**src/rtl/constants_pkg.sv**
```systemverilog
// Shared core constants: bus widths, memory access size encodings and arbiter types.
package constants_pkg;

  localparam int ADDR_WIDTH = 32;
  localparam int DATA_WIDTH = 32;

  localparam logic [1:0] MEM_SIZE_BYTE = 2'd0;
  localparam logic [1:0] MEM_SIZE_HALF = 2'd1;
  localparam logic [1:0] MEM_SIZE_WORD = 2'd2;

  localparam int ARB_MAX_DSTREAK_DEFAULT = 4;

  typedef enum logic [1:0] {
    IDLE   = 2'd0,
    BUSY_I = 2'd1,
    BUSY_D = 2'd2
  } arb_state_e;

endpackage

```
**src/rtl/mem_arb_pick.sv**
```systemverilog
// Combinational fetch/data pick: data wins unless fetch has waited out a full data streak.
// Zero latency; the caller decides when a pick is acted upon.
module mem_arb_pick #(
  parameter int SW = 3
) (
  input  logic          i_req,
  input  logic          d_req,
  input  logic [SW-1:0] streak,
  input  logic [SW-1:0] max_dstreak,
  output logic          grant_i,
  output logic          grant_d
);

  logic fetch_due;

  assign fetch_due = i_req && (streak == max_dstreak);
  assign grant_d   = d_req && !fetch_due;
  assign grant_i   = i_req && !grant_d;

endmodule

```
**src/rtl/mem_port_arbiter.sv**
```systemverilog
// Shares one single-ported memory between fetch and data: one outstanding transaction, grant N+1,
// rvalid the cycle after ack; requesters wait on held request lines while the port is busy.
module mem_port_arbiter
  import constants_pkg::*;
#(
  parameter int AWIDTH      = ADDR_WIDTH,
  parameter int DWIDTH      = DATA_WIDTH,
  parameter int MAX_DSTREAK = ARB_MAX_DSTREAK_DEFAULT
) (
  input  logic              clk,
  input  logic              rst,
  input  logic              i_req_i,
  input  logic [AWIDTH-1:0] i_addr_i,
  output logic              i_gnt_o,
  output logic              i_rvalid_o,
  output logic [DWIDTH-1:0] i_rdata_o,
  input  logic              d_req_i,
  input  logic [AWIDTH-1:0] d_addr_i,
  input  logic              d_we_i,
  input  logic [1:0]        d_size_i,
  input  logic              d_unsigned_i,
  input  logic [DWIDTH-1:0] d_wdata_i,
  output logic              d_gnt_o,
  output logic              d_rvalid_o,
  output logic [DWIDTH-1:0] d_rdata_o,
  output logic              m_req_o,
  output logic [AWIDTH-1:0] m_addr_o,
  output logic              m_we_o,
  output logic [1:0]        m_size_o,
  output logic              m_unsigned_o,
  output logic [DWIDTH-1:0] m_wdata_o,
  input  logic              m_ack_i,
  input  logic [DWIDTH-1:0] m_rdata_i,
  output logic              spurious_ack_o
);

  localparam int            SW         = $clog2(MAX_DSTREAK + 1);
  localparam logic [SW-1:0] STREAK_MAX = SW'(MAX_DSTREAK);

  arb_state_e    state_q, state_d;
  logic [SW-1:0] streak_q;
  logic          pick_i, pick_d;
  logic          issue_i, issue_d, done_i, done_d, spurious_set;

  mem_arb_pick #(.SW(SW)) u_pick (
    .i_req       (i_req_i),
    .d_req       (d_req_i),
    .streak      (streak_q),
    .max_dstreak (STREAK_MAX),
    .grant_i     (pick_i),
    .grant_d     (pick_d)
  );

  always_ff @(posedge clk or posedge rst) begin
    if (rst) state_q <= IDLE;
    else     state_q <= state_d;
  end

  always_comb begin
    state_d = state_q;
    case (state_q)
      IDLE: begin
        if (pick_d)      state_d = BUSY_D;
        else if (pick_i) state_d = BUSY_I;
      end
      BUSY_I, BUSY_D: if (m_ack_i) state_d = IDLE;
      default: state_d = IDLE;
    endcase
  end

  always_comb begin
    issue_i      = 1'b0;
    issue_d      = 1'b0;
    done_i       = 1'b0;
    done_d       = 1'b0;
    spurious_set = 1'b0;
    case (state_q)
      IDLE: begin
        issue_d      = pick_d;
        issue_i      = pick_i;
        spurious_set = m_ack_i;
      end
      BUSY_I:  done_i = m_ack_i;
      BUSY_D:  done_d = m_ack_i;
      default: ;
    endcase
  end

  // The memory request is exactly "a transaction is outstanding", so reset drops it at once.
  assign m_req_o = (state_q != IDLE);

  always_ff @(posedge clk or posedge rst) begin
    if (rst) begin
      m_addr_o       <= '0;
      m_we_o         <= 1'b0;
      m_size_o       <= 2'd0;
      m_unsigned_o   <= 1'b0;
      m_wdata_o      <= '0;
      i_gnt_o        <= 1'b0;
      d_gnt_o        <= 1'b0;
      i_rvalid_o     <= 1'b0;
      d_rvalid_o     <= 1'b0;
      i_rdata_o      <= '0;
      d_rdata_o      <= '0;
      streak_q       <= '0;
      spurious_ack_o <= 1'b0;
    end else begin
      i_gnt_o    <= issue_i;
      d_gnt_o    <= issue_d;
      i_rvalid_o <= done_i;
      d_rvalid_o <= done_d;

      if (issue_d) begin
        m_addr_o     <= d_addr_i;
        m_we_o       <= d_we_i;
        m_size_o     <= d_size_i;
        m_unsigned_o <= d_unsigned_i;
        m_wdata_o    <= d_wdata_i;
      end else if (issue_i) begin
        m_addr_o     <= i_addr_i;
        m_we_o       <= 1'b0;
        m_size_o     <= MEM_SIZE_WORD;
        m_unsigned_o <= 1'b1;
        m_wdata_o    <= '0;
      end

      if (done_i) i_rdata_o <= m_rdata_i;
      if (done_d) d_rdata_o <= m_we_o ? '0 : m_rdata_i;

      // Streak only counts data grants that actually made a waiting fetch wait longer.
      if (issue_i) begin
        streak_q <= '0;
      end else if (issue_d) begin
        if (!i_req_i)                  streak_q <= '0;
        else if (streak_q != STREAK_MAX) streak_q <= streak_q + SW'(1);
      end

      if (spurious_set) spurious_ack_o <= 1'b1;
    end
  end

endmodule

```
**config.mk**
```make
export PLATFORM = asap7
export DESIGN_NAME = mem_port_arbiter
export DESIGN_NICKNAME = d
export VERILOG_FILES = /design/src/rtl/constants_pkg.sv /design/src/rtl/mem_arb_pick.sv /design/src/rtl/mem_port_arbiter.sv
export SDC_FILE = /design/constraint.sdc
export NUM_CORES = 1
export LEC_CHECK = 0
export BUFFER_PORTS_ARGS = -buffer_cell BUFx4_ASAP7_75t_R
export CAP_MARGIN = 0
export CELL_PAD_IN_SITES_DETAIL_PLACEMENT = 1
export CELL_PAD_IN_SITES_GLOBAL_PLACEMENT = 1
export CORE_MARGIN = 1.5
export CORE_UTILIZATION = 43
export CORNER = TC
export DETAILED_ROUTE_END_ITERATION = 7
export PLACE_DENSITY = 0.93
export SETUP_SLACK_MARGIN = 50.0
export SKIP_CTS_REPAIR_TIMING = 1
export SYNTH_ARGS = -nofsm -noshare
export SYNTH_HDL_FRONTEND = slang
export SYNTH_HIERARCHICAL = 1
export SYNTH_MINIMUM_KEEP_SIZE = 0
export SYNTH_SLANG_ARGS = --single-unit
```
**constraint.sdc**
```tcl
# times in ps, capacitances in fF
create_clock -name clk -period 602 [get_ports clk]
set_input_delay 60.2 -clock clk [delete_from_list [all_inputs] [get_ports clk]]
set_output_delay 60.2 -clock clk [all_outputs]
set_load 5 [all_outputs]
```
Yosys cells after proc, flatten, opt, wreduce, memory -nomap -nowiden
Cells that the tools add are included.

word-level totals
  flip-flop bits (word level) = 142
  output and inout port bits = 138

cells by class
  add/subtract/negate cells = 1
  equal/unequal tests = 7
  multiplexer cells = 24
  reduce and logical (&&, ||, !) cells = 11

operators by type and width
  kind                 count
  $mux 32              5
  $mux 3               4
  $mux 2               5
  $mux 1               9
  $ne 3x3->1 const B   2
  $pmux 2 s2           1
  $reduce_and 2->1     2
  $reduce_bool 2->1    2
  $add 3x1->3 const B  1
  $eq 3x3->1 const B   1
  $logic_and 1x1->1    3
  $ne 3x1->1 const B   1
  $eq 2x1->1 const B   1
  $eq 2x2->1 const B   1
  $logic_not 1->1      2
  $logic_not 2->1      1
  $ne 2x2->1 const B   1
  $reduce_or 2->1      1

Depth between registers and ports, before layout
Gate-level depths: netlist of run 1.

  depth after elaboration = 9
  gate-level depth with buffers = 10
  mapped depth without buffers = 8

Cells and area by module
Netlist of run 1, hierarchy kept.

modules (own cells, without submodules)
  module            times used  cells an instance  area each (um^2)
  mem_port_arbiter  1           732                101.623
  mem_arb_pick      1           7                  0.889

Least setup slack after synthesis of run 1
Ideal clock, no wire load.

  path kind = register -> register
  start = register streak_q[1]
  end = register m_addr_o[10]
  data arrival time = 324.7 ps
  path slack = 258.5 ps
  cell stages (with the launch flop) = 11
  path buffers = 2
  clock period less this slack = 343.5 ps
  cells stage by stage = DFFASRHQNx1 INVx1 XOR2x2 OR4x1 AND2x4 NAND3x2 INVx2 NOR2x1 BUFx3 BUFx3 OA21x2

RTL lines
  item                                          line                     source
  start, declared                               mem_port_arbiter.sv:41   logic [SW-1:0] streak_q;
  start signal, assigned                        mem_port_arbiter.sv:135  else if (streak_q != STREAK_MAX) streak_q <= streak_q + SW'(1);
  $eq 3x3->1 *                                  mem_arb_pick.sv:16       assign fetch_due = i_req && (streak == max_dstreak);
  $logic_and 1x1->1 *                           mem_arb_pick.sv:16
  $logic_not 1->1 *                             mem_arb_pick.sv:17       assign grant_d = d_req && !fetch_due;
  $logic_and 1x1->1 *                           mem_arb_pick.sv:17
  via pick_d                                    mem_port_arbiter.sv:42   logic pick_i, pick_d;
  $mux 1 *                                      mem_port_arbiter.sv:77   case (state_q)
  via issue_d                                   mem_port_arbiter.sv:43   logic issue_i, issue_d, done_i, done_d, spurious_set;
  $mux 32 or $reduce_bool 2->1 (tied branches)  --
  end signal, assigned                          mem_port_arbiter.sv:114  m_addr_o <= d_addr_i;
  end signal, assigned                          mem_port_arbiter.sv:120  m_addr_o <= i_addr_i;
  end, declared                                 mem_port_arbiter.sv:27   output logic [AWIDTH-1:0] m_addr_o,

The timed path passes the listed nets; every way through them passes the cells marked *.
A chain may end at the register's enable or synchronous reset.

Worst setup path in the final report of run 1
  start = register state_q[1]
  end = output m_req_o

on the way
  word-level cells in the longest chain between the ends = 1

ends and longest elaborated chain
  item                    line                    source
  start, declared         mem_port_arbiter.sv:40  arb_state_e state_q, state_d;
  start signal, assigned  mem_port_arbiter.sv:56  else state_q <= state_d;
  $reduce_bool 2->1       mem_port_arbiter.sv:90  assign m_req_o = (state_q != IDLE);
  end, declared           mem_port_arbiter.sv:26  output logic m_req_o,

No other way between the ends.

==> results.json, run 1 <==
{
  "status": "finished clean",
  "grt_max_degree": 83,
  "layout_setup_ws_ps": 147,
  "cts_max_level": 4,
  "synthCells": 739,
  "initial_core_util_pct": 44.1,
  "p_sw_mw": 0.742,
  "end_kind": "output port",
  "post-place-ws_ps": 169,
  "gp_congestion": 0.558,
  "sw_frac_of_total_pct": 41.5,
  "hold_class": "in2reg",
  "ant_nets": 0,
  "p_int_mw": 1.05,
  "ys_dominant_reg_cell": "DFFASRHQNx1",
  "die_w_um": 18.4,
  "relSlewSlack_pct": 18.4,
  "tightest_slew_ps": 261,
  "yosysUniqueCellTypes": 29,
  "rsz0062_at_grt": "no",
  "ios": 275,
  "yosys_warnings": 33,
  "use_m2_pct": 22.4,
  "async_flop_share_pct": 100,
  "seqPwrFrac_pct": 30.4,
  "fin_crit_ps": 455,
  "layout_common_cells": "BUFx4 (275), INVx1 (181), TIEHIx1 (143)",
  "grt_pass1_wl_mm": 4.64,
  "drtIter0Drc": 262,
  "start_kind": "register",
  "cts_buffers": 17,
  "period_share_pct": 75.6,
  "hold_viol": 0,
  "drive_gt1_share_pct": 40.1,
  "dp_hpwl_mm": 2.22,
  "use_m4_pct": 5.82,
  "clk_path_buf_depth": 2,
  "routedWlPerCell_um": 2.47,
  "critPathKind": "reg2out",
  "syn_to_final_growth_pct": 38.3,
  "cp_max_fo": 38,
  "powerDensity_nw_per_um2": 12600,
  "dieArea_um2": 340,
  "totalWireLength_mm": 3.08,
  "port_buffers": 274,
  "slew_violations": 0,
  "design_area_um2": 142,
  "setup-violations-final": 0,
  "busiest_layer": "M2",
  "drc": 0,
  "clk_pin_slew_ps": 20,
  "cellLeakagePower_nw": 104,
  "antennaDiodeCount": 0,
  "dpl_cell_area_um2": 136,
  "vias_per_cell": 6.80,
  "clk_latency_ps": 85,
  "grt-ovfl-total": 0,
  "worstPathArrival_ps": 395,
  "p_comb_share_pct": 54.5,
  "cts_root_buf": "BUFx4",
  "ir_drop_uv": 4280,
  "netlist_area_um2": 103,
  "clock-sinks": 142,
  "core_area_um2": 233,
  "fmax_mhz": 2200,
  "first_pass_iters": 4,
  "nNetsFinal": 1260,
  "pwr-share-clk_pct": 15.1,
  "drv_cap": 0,
  "avgSynthCellArea_um2": 0.139,
  "final_common_cell": "BUFx4",
  "fin_skew_ps": 6.41,
  "via_count": 8486,
  "gr-usage-all-layers_pct": 10.7,
  "required_ps": 542,
  "die_y_um": 18.4,
  "rows": 56,
  "grt_pass1_vias": 8072,
  "cts_tree": "built",
  "grt_util_m3_pct": 20.9,
  "seq_area_frac_synth_pct": 52.5,
  "fin_setup_tns_ps": 0,
  "ys_ff_latch": 142
}
==> cell families after synthesis <==
family | after synthesis | share of synthesized area, %
compound gates | 175 | 18.4
xor+xnor | 3 | 0.469
buf+inv | 243 | 12.5
flops | 142 | 52.5
other cells | 2 | 0.0853
simple gates | 174 | 16.0
==> cell type report <==
class                           count  area (um^2)
Clock buffer                       18         3.54
Clock inverter                     14         2.16
Fill cell                        1748         91.0
Inverter                          183         8.06
Multi-Input combinational cell    352         35.8
Sequential cell                   142         53.8
Tap cell                          112         3.27
Tie cell                          145         6.34
Timing Repair Buffer              282         28.7
==> per-layer routing <==
metal / part of all wire, % / wire, um / vias up
M3: 47 / 1450 / 677
M1: - / - / 3028
M5: 5.6 / 172 / 0
M4: 13 / 400 / 152
M7: 0 / 0 / -
M2: 34 / 1060 / 4629
M6: 0 / 0 / 0
==> worst max-delay path, stage by stage, from the launching register on <==
cell and delay [ps]:
DFFASRHQNx1 94, BUFx3 71, AND2x2 77, INVx1 19, BUFx4 36
==> state kept, by name, indices dropped and copies added (netlist names) <==
signal / cells
d_rdata_o: 32
spurious_ack_o: 1
m_we_o: 1
i_rvalid_o: 1
streak_q: 3
state_q: 2
m_unsigned_o: 1
m_wdata_o: 32
i_gnt_o: 1
d_rvalid_o: 1
i_rdata_o: 32
m_addr_o: 32
d_gnt_o: 1
m_size_o: 2
==> path summary, 6_finish.rpt <==
| path | start | endpoint | slack (ps) | cells past startpoint |
|---|---|---|---|---|
| max reg2reg | streak_q[1] | m_addr_o[25] | 151 | 9 |
| min | d_wdata_i[4] | m_wdata_o[4] | 5 | 2 |
| max | state_q[1] | m_req_o | 147 | 4 |
| min reg2reg | i_rdata_o[0] | i_rdata_o[0] | 57 | 1 |
| min in group asynchronous | rst | d_rdata_o[7] | 13 | 2 |
| max in group asynchronous | rst | m_addr_o[26] | 437 | 3 |
==> stage by stage <==
stage | total power [mW] | hold WS [ps] | instances | utilization [%]
2_1_floorplan | 1.23 | 56.2 | 882 | -
3_3_place_gp | 1.51 | 58.0 | 1216 | 58.5
3_5_place_dp | 1.53 | 58.0 | 1216 | 58.5
4_1_cts | 1.80 | 4.05 | 1248 | 60.9
5_1_grt | 1.85 | 0.693 | 1248 | 60.9
6_report | 1.79 | 4.69 | 1248 | 60.9
==> synth_stat cells, types with 7 or more instances <==
cell	n	area (um^2)
AOI21x1	32	3.73
AND2x2	33	2.89
AND4x1	62	6.33
BUFx2	49	3.57
OR3x1	33	2.89
OA21x2	63	6.43
INVx1	182	7.96
DFFASRHQNx1	142	53.8
OR2x2	30	2.62
AO32x1	35	4.08
BUFx3	7	0.612
AO21x1	33	2.89
==> power groups by stage <==
stage	sequential (mW)	clock (mW)	combinational, mW
2_1_floorplan	0.534	0	0.694
3_3_place_gp	0.547	0	0.966
3_5_place_dp	0.551	0	0.979
4_1_cts	0.545	0.272	0.984
5_1_grt	0.551	0.280	1.01
6_report	0.544	0.269	0.976
Note: power is estimated with default switching activity, not from simulation.
==> run 2, diff against run 1 <==
- CORE_UTILIZATION: 43 -> 40
- PLACE_DENSITY: 0.93 -> 0.88
- clock period: 602 -> 425 ps (I/O delays scaled with it)
==> run 2 against run 1 <==
  * Cell count increased by 5.5%
  * Sequential cell count unchanged
  * Non-clock buffer count increased by 64
  * Combinational power increased by 47%
  * Wire length increased by 8.8%
  * Final area increased by 4.0%
  * First-iteration DRC count decreased by 28%
  * Utilization decreased by 2.0 points
  * Via count increased by 4.8%
  * Die area increased by 6.3%
  * Critical path depth increased by 5
  * Clock power increased by 43%
  * Critical path type is now reg2reg
  * Largest power group unchanged
==> results.json, run 2 (synthesis results as in run 1) <==
{
  "status": "finished clean",
  "clk_path_buf_depth": 2,
  "sw_frac_of_total_pct": 41.5,
  "final_cells": 1317,
  "ios": 275,
  "drc": 0,
  "crit_family": "simple AND/OR/NAND/NOR gates",
  "die_w_um": 19.0,
  "clk_latency_ps": 83,
  "dieArea_um2": 361,
  "whs_ps": 3.47,
  "gp_congestion": 0.534,
  "powerDensity_nw_per_um2": 17500,
  "fin_skew_ps": 4.64,
  "setup-violations-final": 0,
  "slew_violations": 0,
  "reg2reg_slack_ps": 47,
  "vias_per_cell": 6.75,
  "clock-sinks": 142,
  "grt-ovfl-total": 0,
  "grt_pass1_vias": 8121,
  "ant_nets": 0,
  "dp_hpwl_mm": 2.23,
  "via_count": 8892,
  "die_y_um": 19.0,
  "tightest_slew_ps": 169,
  "crit_chain": "INVx1, XOR2x2, OR4x1, AND2x6, BUFx3, OA211x2, BUFx6f, OR2x2, OA21x2",
  "start_kind": "register",
  "grt_max_degree": 98,
  "initial_core_util_pct": 41.0,
  "fin_crit_ps": 378,
  "rr_endpoint": "m_addr_o[24]",
  "dp.cells": 1228,
  "drtIter0Drc": 188,
  "layout_common_cells": "BUFx4 (275), INVx1 (180), TIEHIx1 (143)",
  "worstPathArrival_ps": 453,
  "pwr-share-clk_pct": 14.9,
  "period_share_pct": 88.9,
  "antennaDiodeCount": 0,
  "final_common_cell": "BUFx4",
  "post-place-ws_ps": 26.0,
  "cellLeakagePower_nw": 110,
  "ff2ff_path_depth": 9,
  "p_comb_share_pct": 55.5,
  "worstPathBufferInverterCount": 3,
  "critPathKind": "reg2reg",
  "gr-usage-all-layers_pct": 10.0,
  "cts_buffers": 17,
  "layout_setup_ws_ps": 47.1,
  "totalWireLength_mm": 3.35,
  "cts_max_level": 4,
  "end_kind": "register",
  "hold_class": "in2async",
  "port_buffers": 274,
  "ir_drop_uv": 6390,
  "fmax_mhz": 2650,
  "critPathMaxStageDelay_ps": 63,
  "core_area_um2": 250,
  "clk_pin_slew_ps": 17,
  "rows": 58,
  "p_sw_mw": 1.07,
  "first_pass_iters": 4,
  "relSlewSlack_pct": 47.2,
  "grt_pass1_wl_mm": 4.61,
  "hold_viol": 0,
  "reg2reg_from": "streak_q[0]",
  "fin_setup_tns_ps": 0,
  "syn_to_final_growth_pct": 43.7,
  "p_int_mw": 1.50,
  "cp_slowest_cell": "DFFASRHQNx1",
  "cp_max_fo": 32,
  "drive_gt1_share_pct": 43.5,
  "cts_root_buf": "BUFx4",
  "seqPwrFrac_pct": 29.5,
  "drv_cap": 0,
  "rsz0062_at_grt": "no",
  "nNetsFinal": 1325,
  "required_ps": 500,
  "cts_tree": "built",
  "routedWlPerCell_um": 2.55
}
==> run 2: changes by cell type in the layout (fill, tap and decap cells not counted) <==
cell          change
BUFx8             -1
INVx2             +1
AND2x2            -1
AND2x6            +1
INVx1             -1
BUFx2            +51
AND2x4            +1
BUFx6f            +3
BUFx10            +2
CKINVDCx5p33      +1
BUFx5             +1
BUFx4f            +2
BUFx3             +6
CKINVDCx6p67      -1
==> run 2: power groups by stage <==
stage	Clock (mW)	Combinational [mW]	Sequential (mW)
2_1_floorplan	0	0.983	0.754
3_5_place_dp	0	1.40	0.768
5_1_grt	0.399	1.48	0.768
3_3_place_gp	0	1.39	0.763
4_1_cts	0.387	1.41	0.758
6_report	0.384	1.43	0.759
==> run 2: routing by layer <==
metal / global-route usage [%] / vias up / wire length [um]
M3: 19.2 / 692 / 1620
M2: 21.0 / 4881 / 1110
M6: 0 / 0 / 0
M4: 5.37 / 156 / 443
M1: - / 3159 / -
M7: 0 / - / 0
M5: 3.99 / 4 / 182
==> run 2: per-stage QoR <==
step	cell area [um^2]	total power, mW	util, %
3_5_place_dp	137	2.17	54.8
6_report	147	2.57	58.9
5_1_grt	147	2.65	58.9
2_1_floorplan	109	1.74	-
4_1_cts	143	2.55	57.1
3_3_place_gp	137	2.15	54.8
==> run 2: layout make-up <==
type / count / area (um^2)
sequential: 142 / 53.8
clock inverter: 14 / 2.13
fill: 1856 / 103
inverter: 183 / 8.08
tie: 145 / 6.34
tap: 116 / 3.38
clock buffer: 18 / 3.57
multi-input combinational: 353 / 36.0
timing repair buffer: 346 / 34.0
==> run 2: how the worst max path moves through the flow <==
| stage | endpoint | depth (start not counted) | from |
|---|---|---|---|
| after CTS | m_addr_o[24] | 9 | streak_q[0] |
| after floorplan | m_addr_o[10] | 10 | streak_q[1] |
| after global routing | m_addr_o[20] | 9 | streak_q[1] |
| after global placement | streak_q[0] | 9 | streak_q[1] |
| final | m_addr_o[24] | 9 | streak_q[0] |
| after detailed placement | streak_q[0] | 9 | streak_q[0] |
==> run 2: worst reg2reg max path: cells and delay by family (launching register included) <==
kind / cells / stage delay [ps]
and+or+nand+nor: 3 / 132
AOI/OAI and AO/OA: 2 / 60
DFF: 1 / 63
xor gates and xnor gates: 1 / 34
buffers and inverters: 3 / 81
==> run 3, diff against run 2 <==
- CORE_ASPECT_RATIO: not set -> 1.75
==> run 3 against run 2 <==
  * The run now ends with negative hold slack unresolved
  * Clock power decreased by 3%
  * Maximum frequency increased by 3.2%
  * Final area up 2.5%
  * Worst hold slack got worse by 6.5 ps
  * Register-to-register slack better by 12 ps
  * Utilization grew 1.5 points
  * Largest power group unchanged
==> results.json, run 3 (synthesis results as in run 1) <==
{
  "violations": "negative hold slack",
  "drtIter0Drc": 216,
  "clk_path_buf_depth": 2,
  "drive_gt1_share_pct": 45.5,
  "whs_ps": -3.02,
  "final_common_cell": "BUFx4",
  "rows": 77,
  "clk_latency_ps": 86,
  "fmax_mhz": 2730,
  "layout_common_cells": "BUFx4 (275), INVx1 (180), TIEHIx1 (143)",
  "ir_drop_uv": 4730,
  "dp_hpwl_mm": 2.23,
  "pwr-share-clk_pct": 14.5,
  "grt_pass1_vias": 8113,
  "period_share_pct": 86.2,
  "clk_pin_slew_ps": 15,
  "end_kind": "register",
  "drv_cap": 0,
  "nNetsFinal": 1369,
  "critPathKind": "reg2reg",
  "reg2reg_from": "streak_q[1]",
  "hold_viol": 9,
  "ios": 275,
  "start_kind": "register",
  "required_ps": 491,
  "grt-ovfl-total": 0,
  "fin_skew_ps": 5.20,
  "vias_per_cell": 6.49,
  "syn_to_final_growth_pct": 47.3,
  "port_buffers": 274,
  "fin_setup_tns_ps": 0,
  "cp_max_fo": 20,
  "rsz0062_at_grt": "no",
  "power_mw": 2.58,
  "die_w_um": 15.1,
  "cellLeakagePower_nw": 113,
  "rr_endpoint": "m_addr_o[4]",
  "antennaDiodeCount": 0,
  "gr-usage-all-layers_pct": 9.95,
  "gp_congestion": 0.538,
  "clock-sinks": 142,
  "post-place-ws_ps": 25.9,
  "sw_frac_of_total_pct": 40.9,
  "p_sw_mw": 1.05,
  "slew_violations": 0,
  "cts_tree": "built",
  "via_count": 9082,
  "layout_setup_ws_ps": 58.7,
  "reg2reg_slack_ps": 59,
  "first_pass_iters": 4,
  "p_int_mw": 1.52,
  "cts_buffers": 17,
  "grt_max_degree": 102,
  "seqPwrFrac_pct": 29.6,
  "tightest_slew_ps": 240,
  "routedWlPerCell_um": 2.46,
  "cts_max_level": 4,
  "setup-violations-final": 0,
  "totalWireLength_mm": 3.44,
  "powerDensity_nw_per_um2": 17100,
  "utilization_pct": 60.3,
  "initial_core_util_pct": 40.9,
  "relSlewSlack_pct": 25.1,
  "dieArea_um2": 365,
  "drc": 0,
  "core_area_um2": 250,
  "p_comb_share_pct": 55.9,
  "fin_crit_ps": 366,
  "ff2ff_path_depth": 8,
  "worstPathArrival_ps": 433,
  "hold_class": "in2async",
  "die_y_um": 24.2,
  "grt_pass1_wl_mm": 4.53,
  "cts_root_buf": "BUFx4",
  "ant_nets": 0,
  "status": "finished, violations left"
}
-- run 3: cell count changes in the layout (fill, tap and decap cells not counted), sizes merged --
cell	before	now
INV	194	195
CKINVDC	3	0
BUF	364	410
-- run 3: worst max path at each step --
stage | from | endpoint | slack (ps) | depth (start not counted)
after floorplan | streak_q[1] | m_addr_o[10] | 81 | 10
after CTS | streak_q[1] | m_addr_o[17] | 27 | 9
final | streak_q[1] | m_addr_o[4] | 59 | 8
after detailed placement | streak_q[0] | streak_q[0] | 26 | 9
after global placement | streak_q[1] | streak_q[0] | 35 | 9
after global routing | state_q[1] | m_req_o | 47 | 4
-- run 3: critical path, stage by stage (launching register included) --
cell         delay (ps)
DFFASRHQNx1          70
INVx2                20
XOR2x2               30
OR4x1                53
OAI21x1              26
OA211x2              61
BUFx6f               37
OR2x2                24
OA21x2               21
-- run 3: layout make-up --
| type | count | area (um^2) |
|---|---|---|
| fillers | 1886 | 99.3 |
| flip-flops and latches | 142 | 53.8 |
| repair buffers | 390 | 37.3 |
| multi-input cells | 353 | 36.0 |
| inverters | 183 | 8.08 |
| tie cells | 145 | 6.34 |
| well taps | 154 | 4.49 |
| clock buffers | 20 | 3.92 |
| clock inverters | 12 | 1.04 |
-- run 3: metrics by stage --
step | std cells | instance area (um^2)
floorplan | 882 | 109
global placement | 1263 | 138
detailed placement | 1263 | 138
CTS | 1295 | 143
global route | 1399 | 151
finish | 1399 | 151
-- run 3: power groups by stage --
stage	logic [mW]	registers, mW	clock network [mW]
after floorplan	0.983	0.754	0
after global placement	1.38	0.771	0
after detailed placement	1.39	0.776	0
after CTS	1.40	0.768	0.376
after global routing	1.49	0.774	0.388
final	1.44	0.763	0.373
-- run 3: routing by layer --
metal	vias to the layer above	part of all wire [%]	wire, um	GRT usage [%]
M3	643	52	1780	19.9
M4	203	11	379	5.41
M2	4987	30	1040	18.0
M6	0	0	0	0
M5	2	7.1	245	5.85
M7	-	0	0	0
M1	3247	-	-	-
